[config.mk]
export PLATFORM = ihp-sg13g2
export DESIGN_NAME = td4_core_param
export DESIGN_NICKNAME = d
export VERILOG_FILES = /design/src/rtl/td4_core_param.sv
export SDC_FILE = /design/constraint.sdc
export NUM_CORES = 1
export LEC_CHECK = 0
export ABC_AREA = 1
export BUFFER_PORTS_ARGS = -buffer_cell sg13g2_buf_4
export CAP_MARGIN = 20
export CELL_PAD_IN_SITES_DETAIL_PLACEMENT = 1
export CELL_PAD_IN_SITES_GLOBAL_PLACEMENT = 2
export CORE_MARGIN = 20
export CORE_UTILIZATION = 36
export CTS_CLUSTER_SIZE = 5
export DETAILED_ROUTE_END_ITERATION = 6
export MAX_ROUTING_LAYER = Metal4
export PLACE_DENSITY = 0.95
export SLEW_MARGIN = 20
export SYNTH_ARGS = -nofsm -noshare
export SYNTH_HDL_FRONTEND = slang
export SYNTH_SLANG_ARGS = --single-unit
[constraint.sdc]
create_clock -name clk -period 2.8 [get_ports clk]
set_input_delay 0.28 -clock clk [delete_from_list [all_inputs] [get_ports clk]]
set_output_delay 0.28 -clock clk [all_outputs]
set_load 0.005 [all_outputs]
[src/rtl/td4_core_param.sv]
// TD4-class accumulator CPU: one instruction per enabled clock, fetched from external ROM at address=PC.
// Optional macro TD4_HALT_EN turns opcode 1000 into HLT; otherwise it is a NOP and halted is tied 0.
module td4_core_param #(
  parameter  int DW = 4,
  parameter  int AW = 4,
  localparam int IW = 4 + DW
) (
  input  logic          clk,
  input  logic          n_reset,
  input  logic          en,
  input  logic [IW-1:0] instr,
  output logic [AW-1:0] address,
  input  logic [DW-1:0] in_port,
  output logic [DW-1:0] out_port,
  output logic          out_strobe,
  output logic          halted
);

  localparam logic [3:0] OP_ADD_A = 4'b0000;
  localparam logic [3:0] OP_ADD_B = 4'b0101;
  localparam logic [3:0] OP_MOV_A = 4'b0011;
  localparam logic [3:0] OP_MOV_B = 4'b0111;
  localparam logic [3:0] OP_MV_AB = 4'b0001;
  localparam logic [3:0] OP_MV_BA = 4'b0100;
  localparam logic [3:0] OP_IN_A  = 4'b0010;
  localparam logic [3:0] OP_IN_B  = 4'b0110;
  localparam logic [3:0] OP_OUT_B = 4'b1001;
  localparam logic [3:0] OP_OUT_I = 4'b1011;
  localparam logic [3:0] OP_JMP   = 4'b1111;
  localparam logic [3:0] OP_JNC   = 4'b1110;
`ifdef TD4_HALT_EN
  localparam logic [3:0] OP_HLT   = 4'b1000;
`endif

  logic [3:0]    opcode;
  logic [DW-1:0] im;
  logic [DW-1:0] src;
  logic [DW:0]   sum;
  logic          wr_a, wr_b, wr_out, take_jmp, hlt, run;

  logic [DW-1:0] a_q, a_d, b_q, b_d, out_q, out_d;
  logic [AW-1:0] pc_q, pc_d;
  logic          cf_q, cf_d, strb_q, strb_d;
  logic          halted_q, halted_d;

  assign opcode = instr[IW-1:IW-4];
  assign im     = instr[DW-1:0];

  // Decode: pick ALU source and destination; undefined opcodes add 0+im so carry is always clear.
  always_comb begin
    src      = '0;
    wr_a     = 1'b0;
    wr_b     = 1'b0;
    wr_out   = 1'b0;
    take_jmp = 1'b0;
    hlt      = 1'b0;
    case (opcode)
      OP_ADD_A: begin src = a_q;     wr_a = 1'b1; end
      OP_ADD_B: begin src = b_q;     wr_b = 1'b1; end
      OP_MOV_A: wr_a = 1'b1;
      OP_MOV_B: wr_b = 1'b1;
      OP_MV_AB: begin src = b_q;     wr_a = 1'b1; end
      OP_MV_BA: begin src = a_q;     wr_b = 1'b1; end
      OP_IN_A:  begin src = in_port; wr_a = 1'b1; end
      OP_IN_B:  begin src = in_port; wr_b = 1'b1; end
      OP_OUT_B: begin src = b_q;     wr_out = 1'b1; end
      OP_OUT_I: wr_out = 1'b1;
      OP_JMP:   take_jmp = 1'b1;
      OP_JNC:   take_jmp = ~cf_q;
`ifdef TD4_HALT_EN
      OP_HLT:   hlt = 1'b1;
`endif
      default:  ;
    endcase
  end

  assign sum = {1'b0, src} + {1'b0, im};

`ifdef TD4_HALT_EN
  assign run = en & ~halted_q;
`else
  assign run = en;
`endif

  // Next state: everything holds unless an instruction executes; the strobe always falls.
  always_comb begin
    a_d      = a_q;
    b_d      = b_q;
    out_d    = out_q;
    pc_d     = pc_q;
    cf_d     = cf_q;
    strb_d   = 1'b0;
    halted_d = halted_q;
    if (run) begin
      if (hlt) begin
        halted_d = 1'b1;
      end else begin
        cf_d   = sum[DW];
        strb_d = wr_out;
        pc_d   = take_jmp ? im[AW-1:0] : pc_q + AW'(1);
        if (wr_a)   a_d   = sum[DW-1:0];
        if (wr_b)   b_d   = sum[DW-1:0];
        if (wr_out) out_d = sum[DW-1:0];
      end
    end
  end

  always_ff @(posedge clk) begin
    if (!n_reset) begin
      a_q    <= '0;
      b_q    <= '0;
      out_q  <= '0;
      pc_q   <= '0;
      cf_q   <= 1'b0;
      strb_q <= 1'b0;
    end else begin
      a_q    <= a_d;
      b_q    <= b_d;
      out_q  <= out_d;
      pc_q   <= pc_d;
      cf_q   <= cf_d;
      strb_q <= strb_d;
    end
  end

`ifdef TD4_HALT_EN
  always_ff @(posedge clk) begin
    if (!n_reset) halted_q <= 1'b0;
    else          halted_q <= halted_d;
  end
`else
  assign halted_q = 1'b0;
`endif

  assign address    = pc_q;
  assign out_port   = out_q;
  assign out_strobe = strb_q;
  assign halted     = halted_q;

endmodule

==> flow_summary.json, run 1 <==
{
  "yosysTopAreaCell": "dfrbpq_1",
  "top_layer": "Metal4",
  "synth_top_area_frac": 0.480,
  "cts_sinks": 18,
  "worstPathArrival_ns": 1.20,
  "fmax_mhz": 868,
  "drc": 0,
  "cp_max_fo": 7,
  "clock_latency_ns": 0.19,
  "worstPathRequired_ns": 2.85,
  "diodes": 0,
  "overflow": 0,
  "final.min_clock_period_ns": 1.15,
  "rsz0062_at_grt": "no",
  "cts_tree": "done",
  "initial_core_util": 0.380,
  "grt_pass1_vias": 1051,
  "avgViaCountPerCell": 5.23,
  "grt_pass1_wl_mm": 6.43,
  "ys_seq_area_frac": 0.480,
  "ir_drop_mv": 1.78,
  "wl_metal3_mm": 1.68,
  "gp_congestion": 0.598,
  "wl_per_cell_um": 22.6,
  "drtAntennaViolNets": 0,
  "drive_gt1_frac": 0.193,
  "drv_cap": 0,
  "fp.dieW_um": 111,
  "dp_hpwl_mm": 3.36,
  "routed-via-count": 921,
  "fill_cells": 367,
  "synth_seq_cells": 18,
  "drv_fanout": 0,
  "p_per_area_mw_per_mm2": 234,
  "ios": 25,
  "synth_area_leaders": "dfrbpq_1 48%, a21oi_1 9.9%, o21ai_1 8.4%, nand2_1 5.5%, nand3_1 4.9%",
  "fin_skew_ns": 0.00382,
  "wl_mm": 3.98,
  "syn_area_per_cell_um2": 14.2,
  "leakagePower_nw": 145,
  "hold_path.class": "in2reg",
  "power.total_mw": 0.556,
  "cts-root-buf": "buf_4",
  "antenna_found_initial": 0,
  "dieArea_mm2": 0.0124,
  "cts_buffers": 5,
  "layout_common_cells": "28 x buf_4, 20 x a21oi_1, 18 x inv_1, 18 x dfrbpq_1, 18 x tiehi",
  "grt_usage": 0.0679,
  "cts_setup_buffers": 0,
  "areaGrowthSynthToFinish_pct": 29.4,
  "taps": 0,
  "ys_warn_count": 1,
  "slew_viol_final": 0,
  "final_nets": 191,
  "core_mm2": 0.00483,
  "die_h_um": 111,
  "tightestPinTransition_ns": 0.607,
  "cts.path.max_buffers": 2,
  "crit_type": "in2reg",
  "regArea_um2": 882,
  "outcome": "finished, final reports clean",
  "post_cts_resized": 0,
  "ys_types": 21,
  "multi_input_area_um2": 840,
  "dr.first_iter.drc_count": 23,
  "numPortBuffers": 23,
  "synthesis.area_mm2": 0.00184,
  "clk_pin_slew_ns": 0.04,
  "hold_buffers": 0,
  "cts_max_level": 2,
  "finalCritPeriodShare": 0.411,
  "wl_metal2_mm": 2.29,
  "wl_metal4_um": 3,
  "finalSetupTns_ns": 0,
  "final_common_cell": "buf_4",
  "synthCells": 129,
  "row_count": 18,
  "utilization": 0.492,
  "cp-start-kind": "input port",
  "setup_violations": 0,
  "endpoint_kind": "flop",
  "finalHoldViolCount": 0,
  "first_pass_iters": 2,
  "grt_max_degree": 9,
  "max_slew_margin": 0.758
}
[sequential cells by signal (all words and copies together) (netlist names)]
name / count
address: 4
out_port: 4
out_strobe: 1
cf_q: 1
b_q: 4
a_q: 4
[area by class of cell]
cell class                 count  area share
sequential                    18       0.371
multi-input combinational     91       0.353
timing repair buffer          25       0.146
tie                           19      0.0580
inverter                      16      0.0366
clock buffer                   5      0.0305
clock inverter                 2     0.00458
[where the power goes]
| part | switching (mW) | total (mW) | internal [mW] |
|---|---|---|---|
| clock | 0.0624 | 0.130 | 0.0677 |
| combinational | 0.0328 | 0.0596 | 0.0268 |
| sequential | 0.00423 | 0.366 | 0.362 |
| total | 0.0995 | 0.556 | 0.456 |
[per-stage QoR]
step / hold WS, ns / setup slack [ns] / cell area, µm² / std cells
final: 0.259 / 1.65 / 2380 / 176
after global routing: 0.269 / 1.52 / 2380 / 176
after CTS: 0.259 / 1.63 / 2380 / 176
after detailed placement: 0.311 / 1.43 / 2300 / 169
after global placement: 0.301 / 1.42 / 2300 / 169
after floorplan: 0.280 / 1.66 / 1960 / 146
[cell usage after synthesis]
master    instances
a21oi_1          20
dfrbpq_1         18
o21ai_1          17
inv_1            16
nand2_1          14
nand3_1          10
nand2_2           5
nor2_1            5
nor2b_1           4
nor3_1            3
a221oi_1          2
and2_1            2
buf_1             2
nand2b_1          2
xnor2_1           2
xor2_1            2
a21o_1            1
nand4_1           1
nor2_2            1
tiehi             1
tielo             1
[cell families (layout without fill, tap and decap cells)]
kind of cell / count (synthesis) / count (layout) / synth area share
AOI/OAI and AO/OA: 40 / 40 / 0.205
xor gates and xnor gates: 4 / 4 / 0.0316
buffers and inverters: 18 / 48 / 0.0553
DFF: 18 / 18 / 0.480
other: 2 / 19 / 0.00790
and+or+nand+nor: 47 / 47 / 0.220
[critical path: stages]
cell,delay [ns]
buf_4,0.06
nor2_2,0.13
nand2_1,0.07
nor2b_1,0.07
nor2_1,0.06
nand2_1,0.06
xor2_1,0.16
nand2_2,0.09
nand2_1,0.06
nand2_2,0.05
nand2_2,0.04
a21oi_1,0.06
[routing by layer]
metal,global-route usage,vias up
Metal1,-,522
Metal2,0.132,397
Metal3,0.0710,2
Metal4,0,0
Metal5,-,-
[final timing paths]
path / from / slack (ns) / depth (start not counted) / endpoint
max: instr[4] / 1.65 / 12 / a_q[3]$_SDFFE_PN0P_
min: n_reset / 0.26 / 3 / out_port[2]$_SDFFE_PN0P_
max reg2reg: a_q[0]$_SDFFE_PN0P_ / 1.77 / 9 / a_q[3]$_SDFFE_PN0P_
min reg2reg: cf_q$_SDFFE_PN0P_ / 0.32 / 2 / cf_q$_SDFFE_PN0P_
Power figures use the tool's default switching activity.
==> run 2, diff against run 1 <==
--- a/config.mk
+++ b/config.mk
@@ -11,11 +11,11 @@
 export CELL_PAD_IN_SITES_DETAIL_PLACEMENT = 1
 export CELL_PAD_IN_SITES_GLOBAL_PLACEMENT = 2
 export CORE_MARGIN = 20
-export CORE_UTILIZATION = 36
+export CORE_UTILIZATION = 30
 export CTS_CLUSTER_SIZE = 5
 export DETAILED_ROUTE_END_ITERATION = 6
 export MAX_ROUTING_LAYER = Metal4
-export PLACE_DENSITY = 0.95
+export PLACE_DENSITY = 0.88
 export SLEW_MARGIN = 20
 export SYNTH_ARGS = -nofsm -noshare
 export SYNTH_HDL_FRONTEND = slang
==> constraint.sdc (replaced) <==
create_clock -name clk -period 0.95 [get_ports clk]
set_input_delay 0.095 -clock clk [delete_from_list [all_inputs] [get_ports clk]]
set_output_delay 0.095 -clock clk [all_outputs]
set_load 0.005 [all_outputs]
==> flow_summary.json, run 2 (synthesized netlist as in run 1, its figures left out) <==
{
  "outcome": "finished with violations",
  "violations": "negative setup slack",
  "cp-endpoint": "b_q[3]$_SDFFE_PN0P_",
  "cts_sinks": 18,
  "initial_core_util": 0.329,
  "final.min_clock_period_ns": 1.01,
  "row_count": 19,
  "place_area_mm2": 0.00250,
  "slew_viol_final": 0,
  "overflow": 0,
  "drive_gt1_frac": 0.215,
  "ios": 25,
  "core_mm2": 0.00558,
  "areaGrowthSynthToFinish_pct": 43.3,
  "avgViaCountPerCell": 5.16,
  "max_stage_delay_ns": 0.19,
  "hold_buffers": 0,
  "cts.path.max_buffers": 2,
  "tightestPinTransition_ns": 0.197,
  "dpl_worst_slack_ns": -0.240,
  "crit_type": "reg2reg",
  "cts_tree": "done",
  "crit_chain": "nand3_1, nand3_1, nand2_2, o21ai_1, nand2_2, nand3_1, nand2_2, a21oi_1",
  "gp_congestion": 0.679,
  "multi_input_area_um2": 864,
  "final_cell_area_mm2": 0.00263,
  "wl_mm": 4.52,
  "fp.dieW_um": 118,
  "antenna_found_initial": 0,
  "routed-via-count": 1058,
  "die_h_um": 118,
  "finalCritPeriodShare": 1.06,
  "fill_cells": 421,
  "grt_max_degree": 9,
  "dr.first_iter.drc_count": 55,
  "drv_fanout": 0,
  "fin_skew_ns": 0.00507,
  "worstPathArrival_ns": 1.08,
  "layout_common_cells": "29 x buf_1, 28 x buf_4, 19 x a21oi_1",
  "r2r-start": "a_q[0]$_SDFFE_PN0P_",
  "wl_per_cell_um": 22.0,
  "first_pass_iters": 4,
  "regArea_um2": 885,
  "taps": 0,
  "r2r_slack_ns": -0.06,
  "diodes": 0,
  "cp_max_fo": 3,
  "setup_ws_ns": -0.0584,
  "leakagePower_nw": 175,
  "cts_buffers": 5,
  "dieArea_mm2": 0.0140,
  "hold_depth": 3,
  "grt_pass1_wl_mm": 7.04,
  "clock_latency_ns": 0.19,
  "final_common_cell": "buf_1",
  "rsz0062_at_grt": "yes",
  "r2r-end": "b_q[3]$_SDFFE_PN0P_",
  "grt_pass1_vias": 1127,
  "finalHoldViolCount": 0,
  "max_slew_margin": 0.922,
  "numPortBuffers": 23,
  "drtAntennaViolNets": 0,
  "r2r_cells": 8,
  "worst_path_max_delay_cell": "dfrbpq_1",
  "dp_hpwl_mm": 3.83,
  "endpoint_kind": "flop",
  "ir_drop_mv": 4.17,
  "p_per_area_mw_per_mm2": 637,
  "cp-start-kind": "flop",
  "worstPathRequired_ns": 1.02,
  "drv_cap": 0,
  "cts-root-buf": "buf_4",
  "final_nets": 220,
  "cts_max_level": 2,
  "drc": 0,
  "fmax_mhz": 992,
  "finalSetupTns_ns": -0.231,
  "startpoint": "a_q[0]$_SDFFE_PN0P_",
  "grt_usage": 0.0651,
  "hold_path.class": "in2reg",
  "setup_violations": 7,
  "clk_pin_slew_ns": 0.04
}
## run 2: metal layers
| metal | wire length (µm) | global-route usage | vias up |
|---|---|---|---|
| Metal1 | - | - | 583 |
| Metal2 | 2290 | 0.114 | 462 |
| Metal3 | 2130 | 0.0772 | 13 |
| Metal4 | 96 | 0 | 0 |
| Metal5 | 0 | - | - |
## run 2: area by class of cell
| cell class | instances | area share |
|---|---|---|
| Timing Repair Buffer | 54 | 0.219 |
| Multi-Input combinational cell | 91 | 0.328 |
| Tie cell | 19 | 0.0523 |
| Sequential cell | 18 | 0.336 |
| Inverter | 16 | 0.0331 |
| Clock buffer | 5 | 0.0275 |
| Clock inverter | 2 | 0.00413 |
## run 2: where the power goes
group          internal [mW]  total, mW  switching [mW]
sequential              1.07       1.08          0.0133
combinational         0.0983      0.207           0.109
clock                  0.200      0.392           0.192
total                   1.36       1.68           0.313
## run 2: critical path: cells and delay by family (launching register included)
kind             cells  cell delay, ns
AND/OR/NAND/NOR      6            0.46
AO/OA/AOI/OAI        2            0.23
flip-flops           1            0.19
## run 2: per-stage QoR
stage | power (mW) | utilization | hold WS [ns] | instances
6_report | 1.68 | 0.472 | 0.0896 | 205
5_1_grt | 1.74 | 0.472 | 0.0894 | 205
4_1_cts | 1.69 | 0.469 | 0.0867 | 204
3_5_place_dp | 1.29 | 0.448 | 0.286 | 195
3_3_place_gp | 1.28 | 0.448 | 0.280 | 195
2_1_floorplan | 1.18 | - | 0.182 | 146
## run 2: worst min-delay path by stage
stage,slack [ns],startpoint,end
after floorplan,0.18,n_reset,b_q[0]$_SDFFE_PN0P_
after global placement,0.28,n_reset,out_port[1]$_SDFFE_PN0P_
after detailed placement,0.29,n_reset,out_port[1]$_SDFFE_PN0P_
after CTS,0.09,n_reset,out_port[0]$_SDFFE_PN0P_
after global routing,0.09,n_reset,out_port[0]$_SDFFE_PN0P_
final,0.09,n_reset,out_port[0]$_SDFFE_PN0P_
## run 2: what timing repair did
item | CTS | global route
endpoints found under the setup margin | 10 | 10
pin swaps | 7 | 5
gates resized for setup | 6 | 2
gates cloned | 0 | 0
setup buffers | 2 | 2
==> run 3, diff against run 2 <==
--- a/config.mk
+++ b/config.mk
@@ -7,7 +7,6 @@
 export LEC_CHECK = 0
 export ABC_AREA = 1
 export BUFFER_PORTS_ARGS = -buffer_cell sg13g2_buf_4
-export CAP_MARGIN = 20
 export CELL_PAD_IN_SITES_DETAIL_PLACEMENT = 1
 export CELL_PAD_IN_SITES_GLOBAL_PLACEMENT = 2
 export CORE_MARGIN = 20
@@ -20,3 +19,4 @@
 export SYNTH_ARGS = -nofsm -noshare
 export SYNTH_HDL_FRONTEND = slang
 export SYNTH_SLANG_ARGS = --single-unit
+export TNS_END_PERCENT = 10
==> flow_summary.json, run 3 (synthesized netlist as in run 1, its figures left out) <==
{
  "hold_buffers": 0,
  "row_count": 19,
  "grt_pass1_wl_mm": 7.36,
  "areaGrowthSynthToFinish_pct": 45.1,
  "fp.dieW_um": 118,
  "diodes": 0,
  "dpl_worst_slack_ns": -0.286,
  "setup_ws_ns": -0.0900,
  "overflow": 0,
  "layout_common_cells": "32 x buf_1, 28 x buf_4, 18 x inv_1, 18 x a21oi_1, 18 x tiehi",
  "final_common_cell": "buf_1",
  "hold_slack_ns": 0.0921,
  "place_area_mm2": 0.00252,
  "initial_core_util": 0.329,
  "fin_skew_ns": 0.00803,
  "grt_pass1_vias": 1185,
  "core_mm2": 0.00558,
  "clk_pin_slew_ns": 0.04,
  "leakagePower_nw": 176,
  "final_nets": 224,
  "grt_max_degree": 9,
  "finalCritPeriodShare": 1.09,
  "final_cell_area_mm2": 0.00267,
  "drive_gt1_frac": 0.215,
  "max_slew_margin": 0.923,
  "taps": 0,
  "cp-start-kind": "flop",
  "avgViaCountPerCell": 5.10,
  "drtAntennaViolNets": 0,
  "drv_fanout": 0,
  "slew_viol_final": 0,
  "rsz0062_at_grt": "yes",
  "drv_cap": 0,
  "power.total_mw": 1.68,
  "worstPathRequired_ns": 1.01,
  "final.min_clock_period_ns": 1.04,
  "gp_congestion": 0.675,
  "wl_mm": 4.49,
  "violations": "negative setup slack",
  "cts-root-buf": "buf_4",
  "die_h_um": 118,
  "dr.first_iter.drc_count": 18,
  "hold_path.class": "in2reg",
  "clock_latency_ns": 0.19,
  "antenna_found_initial": 0,
  "cp_max_fo": 3,
  "ir_drop_mv": 4.63,
  "finalSetupTns_ns": -0.661,
  "cts_tree": "done",
  "wl_per_cell_um": 21.5,
  "cts.path.max_buffers": 2,
  "worstPathArrival_ns": 1.10,
  "numPortBuffers": 23,
  "fmax_mhz": 962,
  "grt_usage": 0.0664,
  "outcome": "finished with violations",
  "tightestPinTransition_ns": 0.192,
  "crit_type": "reg2reg",
  "cts_buffers": 5,
  "drc": 0,
  "p_per_area_mw_per_mm2": 631,
  "routed-via-count": 1065,
  "setup_violations": 13,
  "first_pass_iters": 4,
  "dp_hpwl_mm": 3.72,
  "endpoint_kind": "flop",
  "cts_sinks": 18,
  "finalHoldViolCount": 0,
  "ios": 25,
  "cts_max_level": 2,
  "dieArea_mm2": 0.0140
}
run 3: cell types whose count changed in the layout (fill, tap and decap cells not counted):
cell,change
a21oi_2,+1
nor2_2,-1
nor2_1,+1
buf_2,+1
a21oi_1,-1
buf_1,+3
run 3: final timing paths:
path | start | to | slack [ns] | cells past startpoint
setup / recovery | a_q[0]$_SDFFE_PN0P_ | out_port[2]$_SDFFE_PN0P_ | -0.09 | 7
hold / removal | n_reset | b_q[1]$_SDFFE_PN0P_ | 0.09 | 3
setup reg to reg | a_q[0]$_SDFFE_PN0P_ | out_port[2]$_SDFFE_PN0P_ | -0.09 | 7
hold reg to reg | cf_q$_SDFFE_PN0P_ | cf_q$_SDFFE_PN0P_ | 0.31 | 2
run 3: power breakdown:
group	switching [mW]	internal, mW
logic	0.111	0.102
registers	0.0131	1.07
clock network	0.189	0.200
total	0.313	1.37
run 3: per-stage QoR:
stage | utilization | instances
3_5_place_dp | 0.451 | 197
4_1_cts | 0.474 | 208
6_report | 0.478 | 209
3_3_place_gp | 0.451 | 197
2_1_floorplan | - | 146
5_1_grt | 0.478 | 209
run 3: critical path: stages, from the launching register on:
cell	delay [ns]
dfrbpq_2	0.19
nand3_1	0.07
nand3_1	0.08
nand2_2	0.06
o21ai_1	0.16
buf_1	0.12
xnor2_1	0.13
a21oi_1	0.10
run 3: layer usage:
metal	up-vias	wire length, µm	track usage
Metal2	469	2340	0.112
Metal1	588	-	-
Metal5	-	0	-
Metal4	0	13	0
Metal3	8	2140	0.0818
run 3: area by class of cell:
| cell class | count | area [µm²] |
|---|---|---|
| clock buffer | 5 | 72.6 |
| clock inverter | 2 | 10.9 |
| fill | 412 | 2920 |
| inverter | 16 | 87.1 |
| multi-input combinational | 91 | 865 |
| sequential | 18 | 885 |
| tie | 19 | 138 |
| timing repair buffer | 58 | 608 |
run 3: repair_timing:
action,in CTS,in global routing
pin swaps,7,7
cloned,0,0
setup buffers,4,2
gates resized for setup,5,3
setup endpoints to repair,10,13
